<file path="config.mk">
export PLATFORM = ihp-sg13g2
export DESIGN_NAME = fifo_dict_multi
export DESIGN_NICKNAME = d
export VERILOG_FILES = /design/src/rtl/fifo_dict_multi.sv
export SDC_FILE = /design/constraint.sdc
export NUM_CORES = 2
export LEC_CHECK = 0
export BUFFER_PORTS_ARGS = -buffer_cell sg13g2_buf_2
export CAP_MARGIN = 30
export CORE_MARGIN = 20
export CORE_UTILIZATION = 54
export DETAILED_ROUTE_END_ITERATION = 8
export PLACE_DENSITY = 0.78
export RECOVER_POWER = 50
export SYNTH_ARGS = -nofsm -noshare
export SYNTH_HDL_FRONTEND = slang
export SYNTH_SLANG_ARGS = --single-unit
</file>
<file path="constraint.sdc">
create_clock -name clk -period 1.3 [get_ports clk]
set_input_delay 0.26 -clock clk [delete_from_list [all_inputs] [get_ports clk]]
set_output_delay 0.26 -clock clk [all_outputs]
set_load 0.02 [all_outputs]
</file>
<file path="src/rtl/fifo_dict_multi.sv">
// fifo_dict_multi: multi-entry compression dictionary FIFO.
// Packs a stream of DATA_WIDTH-bit words into WORDS_PER_ENTRY-word entries,
// held in a NUM_ENTRIES-slot circular buffer. Any slot can be read through a
// registered random-access port.
// Optional build macro FIFO_DICT_NO_OVERWRITE_EN: when defined, a full
// dictionary freezes at an entry boundary instead of replacing the oldest slot.
module fifo_dict_multi #(
  parameter int DATA_WIDTH      = 32,
  parameter int WORDS_PER_ENTRY = 16,
  parameter int NUM_ENTRIES     = 4,
  localparam int ENTRY_WIDTH    = DATA_WIDTH * WORDS_PER_ENTRY,
  localparam int IDXW           = $clog2(NUM_ENTRIES),
  localparam int WCW            = $clog2(WORDS_PER_ENTRY),
  localparam int CNTW           = $clog2(NUM_ENTRIES + 1)
) (
  input  logic                   clk,
  input  logic                   reset,
  input  logic                   wr,
  input  logic [DATA_WIDTH-1:0]  w_data,
  input  logic                   flush,
  input  logic [IDXW-1:0]        rd_idx,
  output logic [ENTRY_WIDTH-1:0] r_data,
  output logic                   r_valid,
  output logic [IDXW-1:0]        wr_entry,
  output logic [WCW-1:0]         word_cnt,
  output logic [CNTW-1:0]        count,
  output logic                   full,
  output logic                   entry_done
);

  logic [WORDS_PER_ENTRY-1:0][DATA_WIDTH-1:0] r_mem [NUM_ENTRIES];
  logic [NUM_ENTRIES-1:0]  r_slot_valid;
  logic [IDXW-1:0]         r_wr_entry;
  logic [WCW-1:0]          r_word_cnt;
  logic [CNTW-1:0]         r_count;
  logic                    r_full;
  logic                    r_entry_done;
  logic [ENTRY_WIDTH-1:0]  r_rdata;
  logic                    r_rvalid;

  logic                    w_first;
  logic                    w_last;
  logic                    w_block;
  logic                    w_accept;
  logic                    w_evict;
  logic [CNTW-1:0]         w_count_nxt;

  assign w_first = (r_word_cnt == '0);
  assign w_last  = (r_word_cnt == WCW'(WORDS_PER_ENTRY - 1));

`ifdef FIFO_DICT_NO_OVERWRITE_EN
  // A full dictionary refuses to start a new entry, so nothing is evicted.
  assign w_block = r_full && w_first;
`else
  assign w_block = 1'b0;
`endif

  // flush wins over wr; reset priority is applied inside the registers.
  assign w_accept = wr && !flush && !w_block;
  // Starting a new entry on a valid slot retires that slot immediately.
  assign w_evict  = w_accept && w_first && r_slot_valid[r_wr_entry];

  // Next occupancy: eviction and completion never coincide (entries have >= 2 words).
  always_comb begin
    w_count_nxt = r_count;
    if (w_evict)
      w_count_nxt = r_count - CNTW'(1);
    else if (w_accept && w_last)
      w_count_nxt = r_count + CNTW'(1);
  end

  // Entry storage: word write only, never cleared by reset or flush.
  always_ff @(posedge clk) begin
    if (!reset && w_accept)
      r_mem[r_wr_entry][r_word_cnt] <= w_data;
  end

  // Control state, status flags and registered read port.
  always_ff @(posedge clk) begin
    if (reset) begin
      r_slot_valid <= '0;
      r_wr_entry   <= '0;
      r_word_cnt   <= '0;
      r_count      <= '0;
      r_full       <= 1'b0;
      r_entry_done <= 1'b0;
      r_rdata      <= '0;
      r_rvalid     <= 1'b0;
    end else begin
      // Non-blocking read sees pre-write contents for a same-slot write.
      r_rdata  <= r_mem[rd_idx];
      r_rvalid <= r_slot_valid[rd_idx];
      if (flush) begin
        r_slot_valid <= '0;
        r_wr_entry   <= '0;
        r_word_cnt   <= '0;
        r_count      <= '0;
        r_full       <= 1'b0;
        r_entry_done <= 1'b0;
      end else begin
        r_entry_done <= w_accept && w_last;
        r_count      <= w_count_nxt;
        r_full       <= (w_count_nxt == CNTW'(NUM_ENTRIES));
        if (w_accept) begin
          r_word_cnt <= r_word_cnt + WCW'(1);
          if (w_evict)
            r_slot_valid[r_wr_entry] <= 1'b0;
          if (w_last) begin
            r_slot_valid[r_wr_entry] <= 1'b1;
            r_wr_entry               <= r_wr_entry + IDXW'(1);
          end
        end
      end
    end
  end

  assign r_data     = r_rdata;
  assign r_valid    = r_rvalid;
  assign wr_entry   = r_wr_entry;
  assign word_cnt   = r_word_cnt;
  assign count      = r_count;
  assign full       = r_full;
  assign entry_done = r_entry_done;

endmodule

</file>
==> impl_results.md <==
* IO buf count at 561
* Clk_skew at 0.0180 ns
* Seq cells post-synth at 2576
* Die H at 647 µm
* Antenna diodes at 0
* Final core utilization at 71.3%
* Post-route ant nets at 0
* Commonest cells after routing, fill and taps aside: 2576 x tiehi, 2569 x dfrbpq_1, 2048 x mux2_1
* R2R Setup Slk at -0.12 ns
* Max-cap viol count at 0
* Inserted Clock Buffers at 404
* Core Box Area at 364000 µm²
* DR WL/cell at 37.1 µm
* Max Root-Sink Buffers at 4
* Gp weighted congestion at 0.506
* Mapped Cells at 6508
* Initial Utilization at 54.6%
* Sequential share of the synthesized area at 63.5%
* Post-Route WL at 404000 µm
* Final net count at 10.9k
* Kind of critical path: in -> reg
* Most common cell after layout, fill and taps aside: tiehi
* R2R depth at 11
* Static leakage at 9.01 µW
* Clk Latency, worst-skew pair at 0.47 ns
* Cell taking the most area after synthesis: dfrbpq_1
* Worst Setup Start Kind: primary input
* Area growth, synth to finish at 30.6%
* Worst IR Drop VDD at 27300 µV
* Initial antenna violation count at 4
* Global-route wire length before repair at 577000 µm
* Status: complete, but fails checks
* IO Pins at 562
* FP Rows at 159
* Starting DRT DRC Count at 2620
* Share of layout cells above drive strength 1 at 18.5%
* FF-to-FF Start: wr_entry[1]
* Clock sink total at 2576
* Post-DP Area at 234000 µm²
* Htree depth at 6
* Slew of the pin with the lowest slew margin at 0.479 ns
* Total Power at 185000 µW
* Final worst-path cycle share at 113%
* Final setup fails at 1487
* Via count at 62.1k
* Synth area leaders: dfrbpq_1 63%, mux2_1 19%, mux4_1 9.8%
* Dpl hpwl at 303000 µm
* Max-slew violation count at 0
* Max-fanout violation count at 1
* Global route overflow at 0
* Final worst slack at -0.165 ns
* Worst-path fanout max at 8
* Die footprint at 418000 µm²
* Share of Yosys cell area claimed by the top area cell type at 63.5%
* Hold endpoint: r_mem[3][211]
* Critical path data required time at 1.65 ns
* Place WS at -0.386 ns
* HP Class: in -> reg
* Avg Cell Area, Syn at 30.6 µm²
* CTS root buf: buf_16
* Hold path depth at 2
* Power Density at 712 nW/µm²
* Worst-path clk slew at 0.02 ns
* GR Util All Layers at 11.9%
* Max-slew headroom at 80.9%
* CP Capture Type: flip-flop
* DRC at 0
* Clock tree from TritonCTS: built
* Crit path arrival time at 1.81 ns
* DRT Pass-1 Iters at 5
* Max Clock Freq at 682 MHz
* Largest net degree at the start of global routing at 17
* RSZ-0062 raised after global routing: true
* Mapped cell area at 199000 µm²
* Failing checks: fanout limit, setup timing
* Yosys cell types at 33
* Fin area at 260000 µm²
* Hold path start: w_data[19]
* Final Hold Fails at 0
* # Taps at 0
* Synth warn at 1
* Vias in the first global route at 68.5k
* Die Wd at 647 µm
* Via/cell ratio at 5.70
* RR Endpoint: r_mem[1][296]
* Fin crit period at 1.47 ns
-- sequential cells by signal, indices dropped and copies added (netlist names) --
name / cells
r_mem: 2048
r_data: 512
r_slot_valid: 4
word_cnt: 4
count: 3
wr_entry: 2
entry_done: 1
full: 1
r_valid: 1
-- report_power, final --
group	internal [µW]	switching (µW)
Clock	46300	23800
Combinational	3030	3130
Sequential	108000	224
-- repair_timing --
| item | CTS | global route |
|---|---|---|
| endpoints found under the hold margin | 55 | 15 |
| endpoints found under the setup margin | 1231 | 1910 |
| pin swaps | 22 | 39 |
| setup buffers | 54 | 107 |
| gates resized for setup | 135 | 371 |
| hold buffers | 17 | 6 |
-- synthesized netlist by cell type --
library cell     n
buf_8          153
buf_16          32
nand4_1          5
xor2_1           1
o21ai_1          3
buf_2           87
nor2b_1          9
tiehi            1
and4_1           1
inv_2            1
nor3_2           8
inv_1            5
nand2b_1         7
buf_1          329
xnor2_1          5
and2_1         517
a21oi_1          7
buf_4           92
mux4_1         514
mux2_1        2048
dfrbpq_1      2576
a21o_1           1
or2_1            5
nor3_1           6
a22oi_1          1
nor2_1          19
nand2_2         32
nand3_1          6
nor2_2           3
nor2b_2          1
and3_1           2
nor4_2           9
nand2_1         22
-- worst max path at each step --
| stage | startpoint | cells after the start | endpoint |
|---|---|---|---|
| after CTS | wr_entry[1] | 9 | r_mem[0][182] |
| after global placement | flush | 10 | r_mem[3][204] |
| final | rd_idx[0] | 7 | r_data[131] |
| after floorplan | wr | 10 | r_mem[0][417] |
| after global routing | word_cnt[0] | 8 | r_mem[0][487] |
| after detailed placement | flush | 10 | r_mem[3][203] |
-- metal layers --
metal,track usage (%),wire (µm),up-vias
Metal5,0,5,-
Metal4,0.279,7230,2
Metal3,19.5,179000,748
Metal2,28.7,218000,29124
Metal1,-,-,32197
-- final cells by class --
| type | count | area, µm² |
|---|---|---|
| Inverter | 6 | 34.5 |
| Tie cell | 2576 | 18700 |
| Clock inverter | 1 | 7.26 |
| Fill cell | 13398 | 105000 |
| Clock buffer | 414 | 18800 |
| Multi-Input combinational cell | 3232 | 63200 |
| Timing Repair Buffer | 2077 | 32700 |
| Sequential cell | 2576 | 126000 |
-- kinds of logic after synthesis --
family,share of synthesized area (%)
DFF,63.5
AOI/OAI and AO/OA,0.0575
buffers and inverters,4.83
other,0.00365
xor gates and xnor gates,0.0438
and+or+nand+nor,3.07
muxes,28.5
-- critical path, stage by stage --
cell and delay, ns:
buf_2 0.09, buf_8 0.13, buf_1 0.30, buf_1 0.35, buf_2 0.27, mux4_1 0.29
and2_1 0.10
-- per-stage QoR --
| step | hold slack [ns] | cells | TNS, ns |
|---|---|---|---|
| after floorplan | 0.291 | 9083 | -9.06 |
| after global placement | 0.307 | 10285 | -493.99 |
| after detailed placement | 0.309 | 10294 | -438.18 |
| after CTS | 0.00406 | 10778 | -11.44 |
| after global routing | 0.0113 | 10882 | -154.32 |
| final | 0.183 | 10882 | -57.44 |
(Power assumes the default switching activity.)
